[src/rtl/dmem_arbiter.sv]
// dmem_arbiter: shares one data-memory port between core and debug requesters.
// Round-robin grant, one access per three cycles (IDLE -> ACCESS -> RESP).
// Ports: clk, rst (async, active-high); core_*/dbg_* requester ports
//   (req, we, mode, addr, wdata in; gnt, done, rdata out); mem_* memory
//   port (read, write, mode, addr, wdata out; rdata in); err pulse out.
// Optional macro DMEM_ARB_CHK_EN: alignment/range/mode checks in ACCESS.
module dmem_arbiter #(
  parameter int ADDR_W    = 32,
  parameter int MEM_BYTES = 41
) (
  input  logic              clk,
  input  logic              rst,
  input  logic              core_req,
  input  logic              core_we,
  input  logic [1:0]        core_mode,
  input  logic [ADDR_W-1:0] core_addr,
  input  logic [31:0]       core_wdata,
  output logic              core_gnt,
  output logic              core_done,
  output logic [31:0]       core_rdata,
  input  logic              dbg_req,
  input  logic              dbg_we,
  input  logic [1:0]        dbg_mode,
  input  logic [ADDR_W-1:0] dbg_addr,
  input  logic [31:0]       dbg_wdata,
  output logic              dbg_gnt,
  output logic              dbg_done,
  output logic [31:0]       dbg_rdata,
  output logic              mem_read,
  output logic              mem_write,
  output logic [1:0]        mem_mode,
  output logic [ADDR_W-1:0] mem_addr,
  output logic [31:0]       mem_wdata,
  input  logic [31:0]       mem_rdata,
  output logic              err
);

`ifdef DMEM_ARB_CHK_EN
  localparam bit CHK_EN = 1'b1;
`else
  localparam bit CHK_EN = 1'b0;
`endif

  typedef enum logic [1:0] {
    IDLE,
    ACCESS,
    RESP
  } state_t;

  state_t state;

  logic       last_dbg;
  logic       own_dbg;
  logic       lat_we;
  logic [1:0] lat_mode;
  logic       lat_bad;

  logic              any_req;
  logic              pick_dbg;
  logic              sel_we;
  logic [1:0]        sel_mode;
  logic [ADDR_W-1:0] sel_addr;
  logic [31:0]       sel_wdata;
  logic [ADDR_W:0]   sel_size;
  logic [ADDR_W:0]   sel_end;
  logic              misalign;
  logic              over;
  logic              sel_bad;

  // On a tie the port that did not win last time is chosen.
  always_comb begin
    any_req  = core_req | dbg_req;
    pick_dbg = dbg_req & (~core_req | ~last_dbg);
    if (pick_dbg) begin
      sel_we    = dbg_we;
      sel_mode  = dbg_mode;
      sel_addr  = dbg_addr;
      sel_wdata = dbg_wdata;
    end else begin
      sel_we    = core_we;
      sel_mode  = core_mode;
      sel_addr  = core_addr;
      sel_wdata = core_wdata;
    end
  end

  // Checks are evaluated on the grant edge and carried with the request.
  always_comb begin
    unique case (sel_mode)
      2'b00:   sel_size = (ADDR_W+1)'(1);
      2'b01:   sel_size = (ADDR_W+1)'(2);
      default: sel_size = (ADDR_W+1)'(4);
    endcase
    sel_end  = {1'b0, sel_addr} + sel_size;
    over     = sel_end > (ADDR_W+1)'(MEM_BYTES);
    misalign = ((sel_mode == 2'b01) & sel_addr[0])
             | ((sel_mode == 2'b10) & (|sel_addr[1:0]));
    sel_bad  = (sel_mode == 2'b11)
             | (CHK_EN & (misalign | over));
  end

  always_ff @(posedge clk or posedge rst) begin
    if (rst) begin
      state      <= IDLE;
      last_dbg   <= 1'b1;
      own_dbg    <= 1'b0;
      lat_we     <= 1'b0;
      lat_mode   <= 2'b00;
      lat_bad    <= 1'b0;
      core_gnt   <= 1'b0;
      dbg_gnt    <= 1'b0;
      core_done  <= 1'b0;
      dbg_done   <= 1'b0;
      err        <= 1'b0;
      mem_read   <= 1'b0;
      mem_write  <= 1'b0;
      mem_mode   <= 2'b00;
      mem_addr   <= '0;
      mem_wdata  <= '0;
      core_rdata <= '0;
      dbg_rdata  <= '0;
    end else begin
      unique case (state)
        IDLE: begin
          if (any_req) begin
            own_dbg   <= pick_dbg;
            last_dbg  <= pick_dbg;
            lat_we    <= sel_we;
            lat_mode  <= sel_mode;
            lat_bad   <= sel_bad;
            mem_mode  <= sel_mode;
            mem_addr  <= sel_addr;
            mem_wdata <= sel_wdata;
            mem_write <= sel_we & ~sel_bad;
            mem_read  <= ~sel_we & ~sel_bad;
            core_gnt  <= ~pick_dbg;
            dbg_gnt   <= pick_dbg;
            state     <= ACCESS;
          end
        end
        ACCESS: begin
          core_gnt  <= 1'b0;
          dbg_gnt   <= 1'b0;
          mem_write <= 1'b0;
          mem_read  <= 1'b0;
          // Without checks an invalid-mode load returns zero;
          // with checks a rejected load leaves rdata alone.
          if (!lat_we) begin
            if (!lat_bad) begin
              if (own_dbg) dbg_rdata <= mem_rdata;
              else core_rdata <= mem_rdata;
            end else if (!CHK_EN && lat_mode == 2'b11) begin
              if (own_dbg) dbg_rdata <= '0;
              else core_rdata <= '0;
            end
          end
          core_done <= ~own_dbg;
          dbg_done  <= own_dbg;
          err       <= CHK_EN & lat_bad;
          state     <= RESP;
        end
        RESP: begin
          core_done <= 1'b0;
          dbg_done  <= 1'b0;
          err       <= 1'b0;
          state     <= IDLE;
        end
        default: state <= IDLE;
      endcase
    end
  end

endmodule

[config.mk]
export PLATFORM = ihp-sg13g2
export DESIGN_NAME = dmem_arbiter
export DESIGN_NICKNAME = d
export VERILOG_FILES = /design/src/rtl/dmem_arbiter.sv
export SDC_FILE = /design/constraint.sdc
export NUM_CORES = 1
export LEC_CHECK = 0
export BUFFER_PORTS_ARGS = -buffer_cell sg13g2_buf_2
export CORE_AREA = 20 20 181 184
export DETAILED_ROUTE_END_ITERATION = 7
export DIE_AREA = 0 0 201 204
export PLACE_DENSITY_LB_ADDON = 0.25
export REMOVE_ABC_BUFFERS = 1
export SLEW_MARGIN = 20
export SYNTH_ARGS = -nofsm -noshare
export SYNTH_HDL_FRONTEND = slang
export SYNTH_SLANG_ARGS = --single-unit
[constraint.sdc]
create_clock -name clk -period 3 [get_ports clk]
set_input_delay 0.45 -clock clk [delete_from_list [all_inputs] [get_ports clk]]
set_output_delay 0.45 -clock clk [all_outputs]
set_load 0.05 [all_outputs]
==> results of run 1 <==
## worst reg2reg max path: stages (launching register included)
cell	delay (ns)
dfrbpq_1	0.24
inv_1	0.08
nand2_2	0.09
nor4_2	0.42
buf_4	0.27
buf_1	0.24
mux2_1	0.22
## power groups by stage
stage	clock network [W]	logic [W]	registers (W)
floorplan	0	0.000947	0.00547
global placement	0	0.00336	0.00414
detailed placement	0	0.00341	0.00416
CTS	0.00230	0.00340	0.00415
global route	0.00239	0.00359	0.00422
finish	0.00228	0.00338	0.00415
## logic make-up (layout without fill, tap and decap cells)
family,after synthesis,count (layout)
buf+inv,111,510
compound gates,147,147
other cells,1,1
simple gates,54,54
mux,73,73
flops,142,142
## routing by layer
layer   vias to the layer above  global-route usage [%]  share of wire [%]
Metal1                     2726                       -                  -
Metal4                        0                       0                1.4
Metal2                     2401                    19.9                 46
Metal3                       98                    17.6                 53
Metal5                        -                       0                  0
## synthesized netlist by cell type (2+ instances only)
cell,n
buf_2,14
a22oi_1,67
buf_4,4
nor4_2,3
nand2_1,10
buf_8,7
a21o_1,3
dlygate4sd1_1,2
mux2_1,73
nor2b_1,34
dfrbpq_1,142
inv_1,72
o21ai_1,75
buf_1,9
nand2b_1,2
## state kept, by name, indices dropped and copies added (netlist names)
name / flops
core_done: 1
core_gnt: 1
core_rdata: 32
dbg_done: 1
dbg_gnt: 1
dbg_rdata: 32
last_dbg: 1
lat_bad: 1
lat_mode: 2
lat_we: 1
mem_addr: 32
mem_read: 1
mem_wdata: 32
mem_write: 1
own_dbg: 1
state: 2
## through the flow
stage                     hold slack [ns]  util (%)  setup TNS, ns
after floorplan                     0.324         -         -11.43
after global placement              0.287      54.7              0
after detailed placement            0.289      54.7              0
after CTS                           0.260      60.9              0
after global routing                0.248      60.9              0
final                               0.282      60.9              0
## worst paths after layout
kind / startpoint / to / slack (ns) / cells past startpoint
min in group asynchronous: rst / core_rdata[28]$_DFFE_PP0P_ / 0.51 / 2
min reg2reg: mem_addr[29]$_DFFE_PP0P_ / mem_addr[29]$_DFFE_PP0P_ / 0.29 / 2
max: state[1]$_DFFE_PP0P_ / core_rdata[23]$_DFFE_PP0P_ / 1.31 / 6
min: core_addr[29] / mem_addr[29]$_DFFE_PP0P_ / 0.28 / 3
max reg2reg: state[1]$_DFFE_PP0P_ / core_rdata[23]$_DFFE_PP0P_ / 1.31 / 6
max in group asynchronous: rst / lat_mode[0]$_DFFE_PP0P_ / 1.74 / 5
## area by class of cell
class	count	area (um^2)	share of cell area (%)
inverters	74	417	2.69
repair buffers	373	3270	21.0
tie cells	1	7.26	0.0467
flip-flops and latches	142	6960	44.8
clock buffers	49	1500	9.68
clock inverters	14	76.2	0.490
multi-input cells	274	3310	21.3
==> impl_metrics.json, run 1 <==
{
  "cp_slowest_cell": "nor4_2",
  "finalCriticalPeriod_ns": 1.69,
  "hpwlAfterDp_um": 23800,
  "dp.cells": 864,
  "route.metal4.wl_um": 404,
  "drtIter0Drc": 225,
  "crit_required_ns": 3.24,
  "cts_resized": 0,
  "vdd_drop_max_uv": 11400,
  "synth_xor_area_share_pct": 0,
  "crit_path_start_kind": "flip-flop",
  "ys_warn_count": 1,
  "layout_common_cells": "305 x buf_2, 142 x dfrbpq_1, 86 x inv_1",
  "violations": "fanout limit",
  "swShare_pct": 33.9,
  "wl_per_cell_um": 31.5,
  "place.gp.congestion": 0.667,
  "htreeDepth": 5,
  "synth_top_area_cell": "dfrbpq_1",
  "final_nets": 1085,
  "rows": 42,
  "cts_tree": "built",
  "synth_seq_cells": 142,
  "seq_area_frac_synth_pct": 62.2,
  "clk_latency_ns": 0.36,
  "holdCritPathClass": "primary input to flip-flop",
  "io_pins": 307,
  "path_max_fanout": 8,
  "crit_buf_inv": 3,
  "worst_clock_skew_ns": 0.00578,
  "clock_path_buffers": 3,
  "cts_made_buffers": 49,
  "cp_slowest_stage_delay_ns": 0.42,
  "overflow": 0,
  "muxShareOfSynthArea_pct": 11.8,
  "p_total_w": 0.00980,
  "final_hold_viol_count": 0,
  "metal3_length_um": 15300,
  "power.density_nw_per_um2": 631,
  "core_area_um2": 25500,
  "crit_path_end_kind": "flip-flop",
  "layout_commonest_cell": "buf_2",
  "yosysUniqueCellTypes": 26,
  "maxSlewViolCount": 0,
  "tightest_slew_ns": 0.518,
  "io_buffers": 305,
  "p_seq_share_pct": 42.3,
  "drive_gt1_share_pct": 39.2,
  "avgViaCountPerCell": 5.64,
  "synth_compound_area_share_pct": 13.1,
  "root_buffer": "buf_8",
  "n_fill_cell": 1256,
  "power.internal_w": 0.00648,
  "netlist.area_leader.share_pct": 62.2,
  "dpl-instance-area_um2": 14000,
  "status": "finished with violations",
  "diodes": 0,
  "critical_path.cell_chain": "inv_1 -> nand2_2 -> nor4_2 -> buf_4 -> buf_1 -> mux2_1",
  "synth_comb_area_leader": "compound AO/OA/AOI/OAI gates",
  "grt_pass1_wl_um": 42600,
  "cp_top_family": "buffers and inverters",
  "path_class": "flip-flop to flip-flop",
  "hold_buffers": 0,
  "drc": 0,
  "dieArea_um2": 41000,
  "cts_setup_buffers": 0,
  "cts_sinks": 142,
  "yosys-top-cells-area": "dfrbpq_1 62%, mux2_1 12%, a22oi_1 6.5%, o21ai_1 6.1%, inv_1 3.5%",
  "synth_area_um2": 11200,
  "place_ws_ns": 1.21,
  "area_delta_synth_final_pct": 39.0,
  "vias": 5225,
  "power_switching_w": 0.00332,
  "antenna_found_initial": 0,
  "postLayoutCellArea_um2": 15500,
  "wl_metal2_um": 13500,
  "track_usage_pct": 9.36,
  "maxCapViolCount": 0,
  "nWellTaps": 0,
  "rsz0062_at_grt": "no",
  "firstDrtPassIters": 4,
  "cp.arrival_ns": 1.93,
  "die_h_um": 204,
  "drv_fanout": 1,
  "drtAntennaViolNets": 0,
  "grt_pass1_vias": 5812,
  "path_clk_slew_ns": 0.03,
  "avgSynthCellArea_um2": 21.2,
  "yosys.area_share.simple_pct": 4.62,
  "syn_inst": 528,
  "max_freq_mhz": 593,
  "p_leak_nw": 755,
  "min_period_over_period_pct": 56.2,
  "power_frac_clock_pct": 23.2,
  "drt_wl_total_um": 29200,
  "fp.dieW_um": 201,
  "combPwrFrac_pct": 34.5,
  "ys.flop_type": "dfrbpq_1",
  "finalWorstSetupSlack_ns": 1.31,
  "start_util_pct": 43.8,
  "slew_headroom_pct": 79.3,
  "fin_cells": 927,
  "setup_viol": 0,
  "grt_max_degree": 17
}
Power figures use the tool's default switching activity.
==> inputs of run 2 (changes only) <==
--- a/config.mk
+++ b/config.mk
@@ -6,9 +6,9 @@
 export NUM_CORES = 1
 export LEC_CHECK = 0
 export BUFFER_PORTS_ARGS = -buffer_cell sg13g2_buf_2
-export CORE_AREA = 20 20 181 184
+export CORE_AREA = 20 20 174 177
 export DETAILED_ROUTE_END_ITERATION = 7
-export DIE_AREA = 0 0 201 204
+export DIE_AREA = 0 0 194 197
 export PLACE_DENSITY_LB_ADDON = 0.25
 export REMOVE_ABC_BUFFERS = 1
 export SLEW_MARGIN = 20
==> constraint.sdc (replaced) <==
create_clock -name clk -period 1.6 [get_ports clk]
set_input_delay 0.24 -clock clk [delete_from_list [all_inputs] [get_ports clk]]
set_output_delay 0.24 -clock clk [all_outputs]
set_load 0.05 [all_outputs]
==> impl_metrics.json, run 2 (synthesis gave the netlist of run 1 again) <==
{
  "postLayoutCellArea_um2": 15700,
  "reg2reg_depth": 6,
  "reg2reg_to": "mem_addr[19]$_DFFE_PP0P_",
  "status": "finished with violations",
  "maxCapViolCount": 0,
  "tns_ns": 0,
  "metal3_length_um": 15300,
  "violations": "fanout limit",
  "overflow": 0,
  "cts_made_buffers": 49,
  "rsz0062_at_grt": "no",
  "core_area_um2": 23200,
  "finish.utilization_pct": 67.6,
  "start_util_pct": 48.2,
  "firstDrtPassIters": 4,
  "slew_headroom_pct": 83.7,
  "route.metal4.wl_um": 544,
  "clk_latency_ns": 0.36,
  "rows": 40,
  "worst_clock_skew_ns": 0.00726,
  "crit_path_end_kind": "flip-flop",
  "dp.cells": 875,
  "io_pins": 307,
  "wl_metal2_um": 13900,
  "die_h_um": 197,
  "area_delta_synth_final_pct": 40.4,
  "finalCriticalPeriod_ns": 1.35,
  "fin_cells": 938,
  "cp.arrival_ns": 1.57,
  "worstHoldEndpoint": "mem_addr[22]$_DFFE_PP0P_",
  "grt_pass1_vias": 5789,
  "grt_max_degree": 17,
  "io_buffers": 305,
  "min_path_cells": 3,
  "maxSlewViolCount": 0,
  "cts_sinks": 142,
  "fp.dieW_um": 194,
  "hpwlAfterDp_um": 24200,
  "place.gp.congestion": 0.693,
  "drt_wl_total_um": 29700,
  "htreeDepth": 5,
  "cts_resized": 0,
  "path_max_fanout": 8,
  "setup_viol": 0,
  "path_class": "flip-flop to flip-flop",
  "tightest_slew_ns": 0.409,
  "hold_buffers": 0,
  "cts_tree": "built",
  "crit_required_ns": 1.82,
  "p_leak_nw": 609,
  "r2r_slack_ns": 0.25,
  "diodes": 0,
  "dpl-instance-area_um2": 14100,
  "max_freq_mhz": 740,
  "drc": 0,
  "clock_path_buffers": 3,
  "layout_common_cells": "313 x buf_2, 142 x dfrbpq_1, 86 x inv_1",
  "final_hold_viol_count": 0,
  "holdCritPathClass": "primary input to flip-flop",
  "dieArea_um2": 38200,
  "finalWorstSetupSlack_ns": 0.248,
  "root_buffer": "buf_8",
  "drive_gt1_share_pct": 40.2,
  "r2r-start": "state[0]$_DFFE_PP0P_",
  "layout_commonest_cell": "buf_2",
  "final_nets": 1096,
  "hp-start": "core_addr[22]",
  "cts_setup_buffers": 0,
  "power.density_nw_per_um2": 1180,
  "vdd_drop_max_uv": 12000,
  "path_clk_slew_ns": 0.03,
  "place_ws_ns": 0.258,
  "vias": 5254,
  "drv_fanout": 1,
  "crit_path_start_kind": "flip-flop",
  "avgViaCountPerCell": 5.60,
  "nWellTaps": 0,
  "wl_per_cell_um": 31.6,
  "grt_pass1_wl_um": 43300,
  "antenna_found_initial": 0,
  "drtIter0Drc": 244,
  "drtAntennaViolNets": 0,
  "min_period_over_period_pct": 84.5,
  "track_usage_pct": 10.2
}
[run 2: stage by stage]
stage | hold WS [ns] | power (W)
6_report | 0.0734 | 0.0185
5_1_grt | 0.0548 | 0.0192
4_1_cts | 0.0559 | 0.0185
3_5_place_dp | 0.291 | 0.0142
3_3_place_gp | 0.287 | 0.0141
2_1_floorplan | 0.324 | 0.0120
[run 2: critical path, stage by stage (launching register included)]
cell and delay [ns]:
dfrbpq_1 0.25, nor2_2 0.14, and3_1 0.28, buf_2 0.18, buf_1 0.17, a22oi_1 0.11
o21ai_1 0.07
[run 2: layout make-up]
class | count | area, um^2
Fill cell | 1051 | 7520
Sequential cell | 142 | 6960
Inverter | 74 | 417
Tie cell | 1 | 7.26
Clock inverter | 14 | 76.2
Multi-Input combinational cell | 274 | 3310
Clock buffer | 49 | 1500
Timing Repair Buffer | 384 | 3430
[run 2: power by group]
part | switching [W] | total, W | internal (W)
Combinational | 0.00435 | 0.00641 | 0.00206
Sequential | 0.000643 | 0.00778 | 0.00714
Clock | 0.00128 | 0.00427 | 0.00299
Total | 0.00628 | 0.0185 | 0.0122
[run 2: per-layer routing]
| layer | GRT usage [%] | up-vias | share of wire [%] |
|---|---|---|---|
| Metal5 | 0 | - | 0 |
| Metal4 | 0 | 0 | 1.8 |
| Metal3 | 18.6 | 93 | 51 |
| Metal2 | 22.4 | 2417 | 47 |
| Metal1 | - | 2744 | - |
[run 2: worst max path at each step]
stage | cells after the start | startpoint | end | slack [ns]
after floorplan | 1 | rst | core_done$_DFFE_PP0P_ | -1.27
final | 6 | state[0]$_DFFE_PP0P_ | mem_addr[19]$_DFFE_PP0P_ | 0.25
after CTS | 5 | state[1]$_DFFE_PP0P_ | dbg_rdata[5]$_DFFE_PP0P_ | 0.28
after detailed placement | 7 | dbg_req | mem_wdata[2]$_DFFE_PP0P_ | 0.26
after global placement | 7 | dbg_req | mem_addr[25]$_DFFE_PP0P_ | 0.33
after global routing | 7 | state[1]$_DFFE_PP0P_ | mem_addr[19]$_DFFE_PP0P_ | 0.19
==> inputs of run 3 (changes only) <==
--- a/config.mk
+++ b/config.mk
@@ -5,10 +5,11 @@
 export SDC_FILE = /design/constraint.sdc
 export NUM_CORES = 1
 export LEC_CHECK = 0
+export ABC_AREA = 1
 export BUFFER_PORTS_ARGS = -buffer_cell sg13g2_buf_2
-export CORE_AREA = 20 20 174 177
+export CORE_AREA = 20 20 186 189
 export DETAILED_ROUTE_END_ITERATION = 7
-export DIE_AREA = 0 0 194 197
+export DIE_AREA = 0 0 206 209
 export PLACE_DENSITY_LB_ADDON = 0.25
 export REMOVE_ABC_BUFFERS = 1
 export SLEW_MARGIN = 20
==> constraint.sdc (replaced) <==
create_clock -name clk -period 1.19 [get_ports clk]
set_input_delay 0.1785 -clock clk [delete_from_list [all_inputs] [get_ports clk]]
set_output_delay 0.1785 -clock clk [all_outputs]
set_load 0.05 [all_outputs]
==> impl_metrics.json, run 3 <==
{
  "synth_seq_cells": 142,
  "clock_path_buffers": 3,
  "setup_viol": 0,
  "cts_made_buffers": 49,
  "cp_slowest_stage_delay_ns": 0.20,
  "maxSlewViolCount": 0,
  "htreeDepth": 5,
  "slew_headroom_pct": 89.6,
  "crit_path_start_kind": "flip-flop",
  "place.gp.congestion": 0.594,
  "final_hold_viol_count": 0,
  "synth_most_common_cell": "nand2_1",
  "cp_top_family": "simple AND/OR/NAND/NOR gates",
  "crit_path_end_kind": "flip-flop",
  "diodes": 0,
  "violations": "fanout limit",
  "finish.utilization_pct": 68.1,
  "dieArea_um2": 43100,
  "avgViaCountPerCell": 5.45,
  "maxCapViolCount": 0,
  "firstDrtPassIters": 4,
  "yosysUniqueCellTypes": 22,
  "cts_sinks": 142,
  "power.density_nw_per_um2": 1370,
  "p_leak_nw": 740,
  "path_clk_slew_ns": 0.03,
  "io_pins": 307,
  "cp_slowest_cell": "dfrbpq_2",
  "p_seq_share_pct": 40.8,
  "final_nets": 1419,
  "core_area_um2": 27500,
  "ys.flop_type": "dfrbpq_1",
  "area_delta_synth_final_pct": 58.4,
  "max_freq_mhz": 888,
  "drc": 0,
  "cp.arrival_ns": 1.37,
  "overflow": 0,
  "synth_area_um2": 11800,
  "power_frac_clock_pct": 22.3,
  "multi_input_area_um2": 3460,
  "fp.dieW_um": 206,
  "crit_buf_inv": 2,
  "path_class": "flip-flop to flip-flop",
  "vias": 6874,
  "grt_max_degree": 17,
  "p_total_w": 0.0257,
  "drtAntennaViolNets": 0,
  "min_period_over_period_pct": 94.6,
  "critical_path.cell_chain": "nor2_1 -> o21ai_1 -> nor2_2 -> buf_4 -> buf_2 -> nand2_1 -> nand3_1",
  "ff_latch_area_um2": 6960,
  "track_usage_pct": 10.9,
  "layout_common_cells": "333 x buf_2, 166 x nand2_1, 138 x dfrbpq_1",
  "syn_inst": 687,
  "combPwrFrac_pct": 36.9,
  "swShare_pct": 34.7,
  "wl_per_cell_um": 28.3,
  "io_buffers": 305,
  "start_util_pct": 43.0,
  "nWellTaps": 0,
  "path_max_fanout": 8,
  "clk_latency_ns": 0.37,
  "tightest_slew_ns": 0.260,
  "power_switching_w": 0.00894,
  "rows": 44,
  "worst_clock_skew_ns": 0.00540,
  "synth_top_area_cell": "dfrbpq_1",
  "power.internal_w": 0.0168,
  "grt_pass1_vias": 6995,
  "yosys-top-cells-area": "dfrbpq_1 59%, nand2_1 10%, nand3_1 9.3%, o21ai_1 6.3%, inv_1 4.1%",
  "netlist_top_cells_count": "167 x nand2_1, 142 x dfrbpq_1, 121 x nand3_1",
  "crit_required_ns": 1.44,
  "rsz0062_at_grt": "yes",
  "drtIter0Drc": 421,
  "hpwlAfterDp_um": 25500,
  "netlist.area_leader.share_pct": 58.8,
  "layout_commonest_cell": "buf_2",
  "seq_area_frac_synth_pct": 58.8,
  "cts_tree": "built",
  "die_h_um": 209,
  "avgSynthCellArea_um2": 17.2,
  "grt_pass1_wl_um": 52300,
  "holdCritPathClass": "primary input to flip-flop",
  "finalCriticalPeriod_ns": 1.13,
  "root_buffer": "buf_8",
  "drt_wl_total_um": 35700,
  "antenna_found_initial": 0,
  "drive_gt1_share_pct": 33.6,
  "drv_fanout": 1,
  "status": "finished with violations",
  "n_fill_cell": 1251,
  "vdd_drop_max_uv": 19900,
  "ys_warn_count": 1
}
==> run 3: path summary, 6_finish.rpt <==
path,end,startpoint,cells past startpoint,slack (ns)
worst min register to register,core_done$_DFFE_PP0P_,core_done$_DFFE_PP0P_,2,0.29
worst min-delay path,mem_wdata[27]$_DFFE_PP0P_,core_wdata[27],3,0.002
min in group asynchronous,mem_wdata[3]$_DFFE_PP0P_,rst,3,0.33
worst max register to register,mem_addr[26]$_DFFE_PP0P_,state[0]$_DFFE_PP0P_,7,0.06
worst max-delay path,mem_addr[26]$_DFFE_PP0P_,state[0]$_DFFE_PP0P_,7,0.06
max in group asynchronous,mem_addr[11]$_DFFE_PP0P_,rst,4,0.54
==> run 3: what timing repair did <==
| action | CTS | global route |
|---|---|---|
| setup endpoints to repair | 0 | 77 |
| endpoints found under the hold margin | 121 | 0 |
| gates resized for setup | 0 | 18 |
| setup buffers | 0 | 5 |
| hold buffers | 135 | 0 |
==> run 3: per-layer routing <==
layer	global-route usage, %	wire (um)
Metal3	14.9	14100
Metal5	0	0
Metal4	0.776	1700
Metal2	29.5	19900
==> run 3: cell families (layout without fill, tap and decap cells) <==
| family | after synthesis | in the layout | synth area share [%] |
|---|---|---|---|
| AND/OR/NAND/NOR | 301 | 301 | 20.5 |
| flip-flops | 142 | 142 | 58.8 |
| buffers and inverters | 137 | 711 | 12.0 |
| AO/OA/AOI/OAI | 103 | 103 | 8.20 |
| multiplexers | 2 | 2 | 0.307 |
| other | 1 | 1 | 0.0613 |
| XOR/XNOR | 1 | 1 | 0.123 |
==> run 3: power by group through the flow <==
stage | combinational, W | sequential, W | clock, W
final | 0.00951 | 0.0105 | 0.00574
after CTS | 0.00939 | 0.0105 | 0.00579
after detailed placement | 0.00909 | 0.0105 | 0
after floorplan | 0.00226 | 0.0139 | 0
after global routing | 0.0101 | 0.0107 | 0.00602
after global placement | 0.00901 | 0.0105 | 0
==> run 3: metrics by stage <==
step                      instance area [um^2]  std cells  TNS, ns  setup WS, ns  hold slack, ns
after global routing                     18800       1261  -0.0420       -0.0104        0.000371
after floorplan                          10900        643  -381.14         -1.79           0.281
final                                    18800       1261        0        0.0641         0.00204
after CTS                                18600       1256        0        0.0159       0.0000212
after global placement                   14900       1058        0        0.0662           0.286
after detailed placement                 14900       1058        0        0.0354           0.284
==> run 3: layout make-up <==
class                      count  share of cell area [%]
clock buffer                  49                    8.02
clock inverter                14                   0.406
inverter                      93                    2.82
multi-input combinational    407                    18.4
sequential                   142                    37.1
tie                            1                  0.0387
timing repair buffer         555                    33.1
==> run 3: tightest hold or removal path, cell delays in order <==
cell     delay [ns]
buf_2          0.06
inv_1          0.04
o21ai_1        0.05
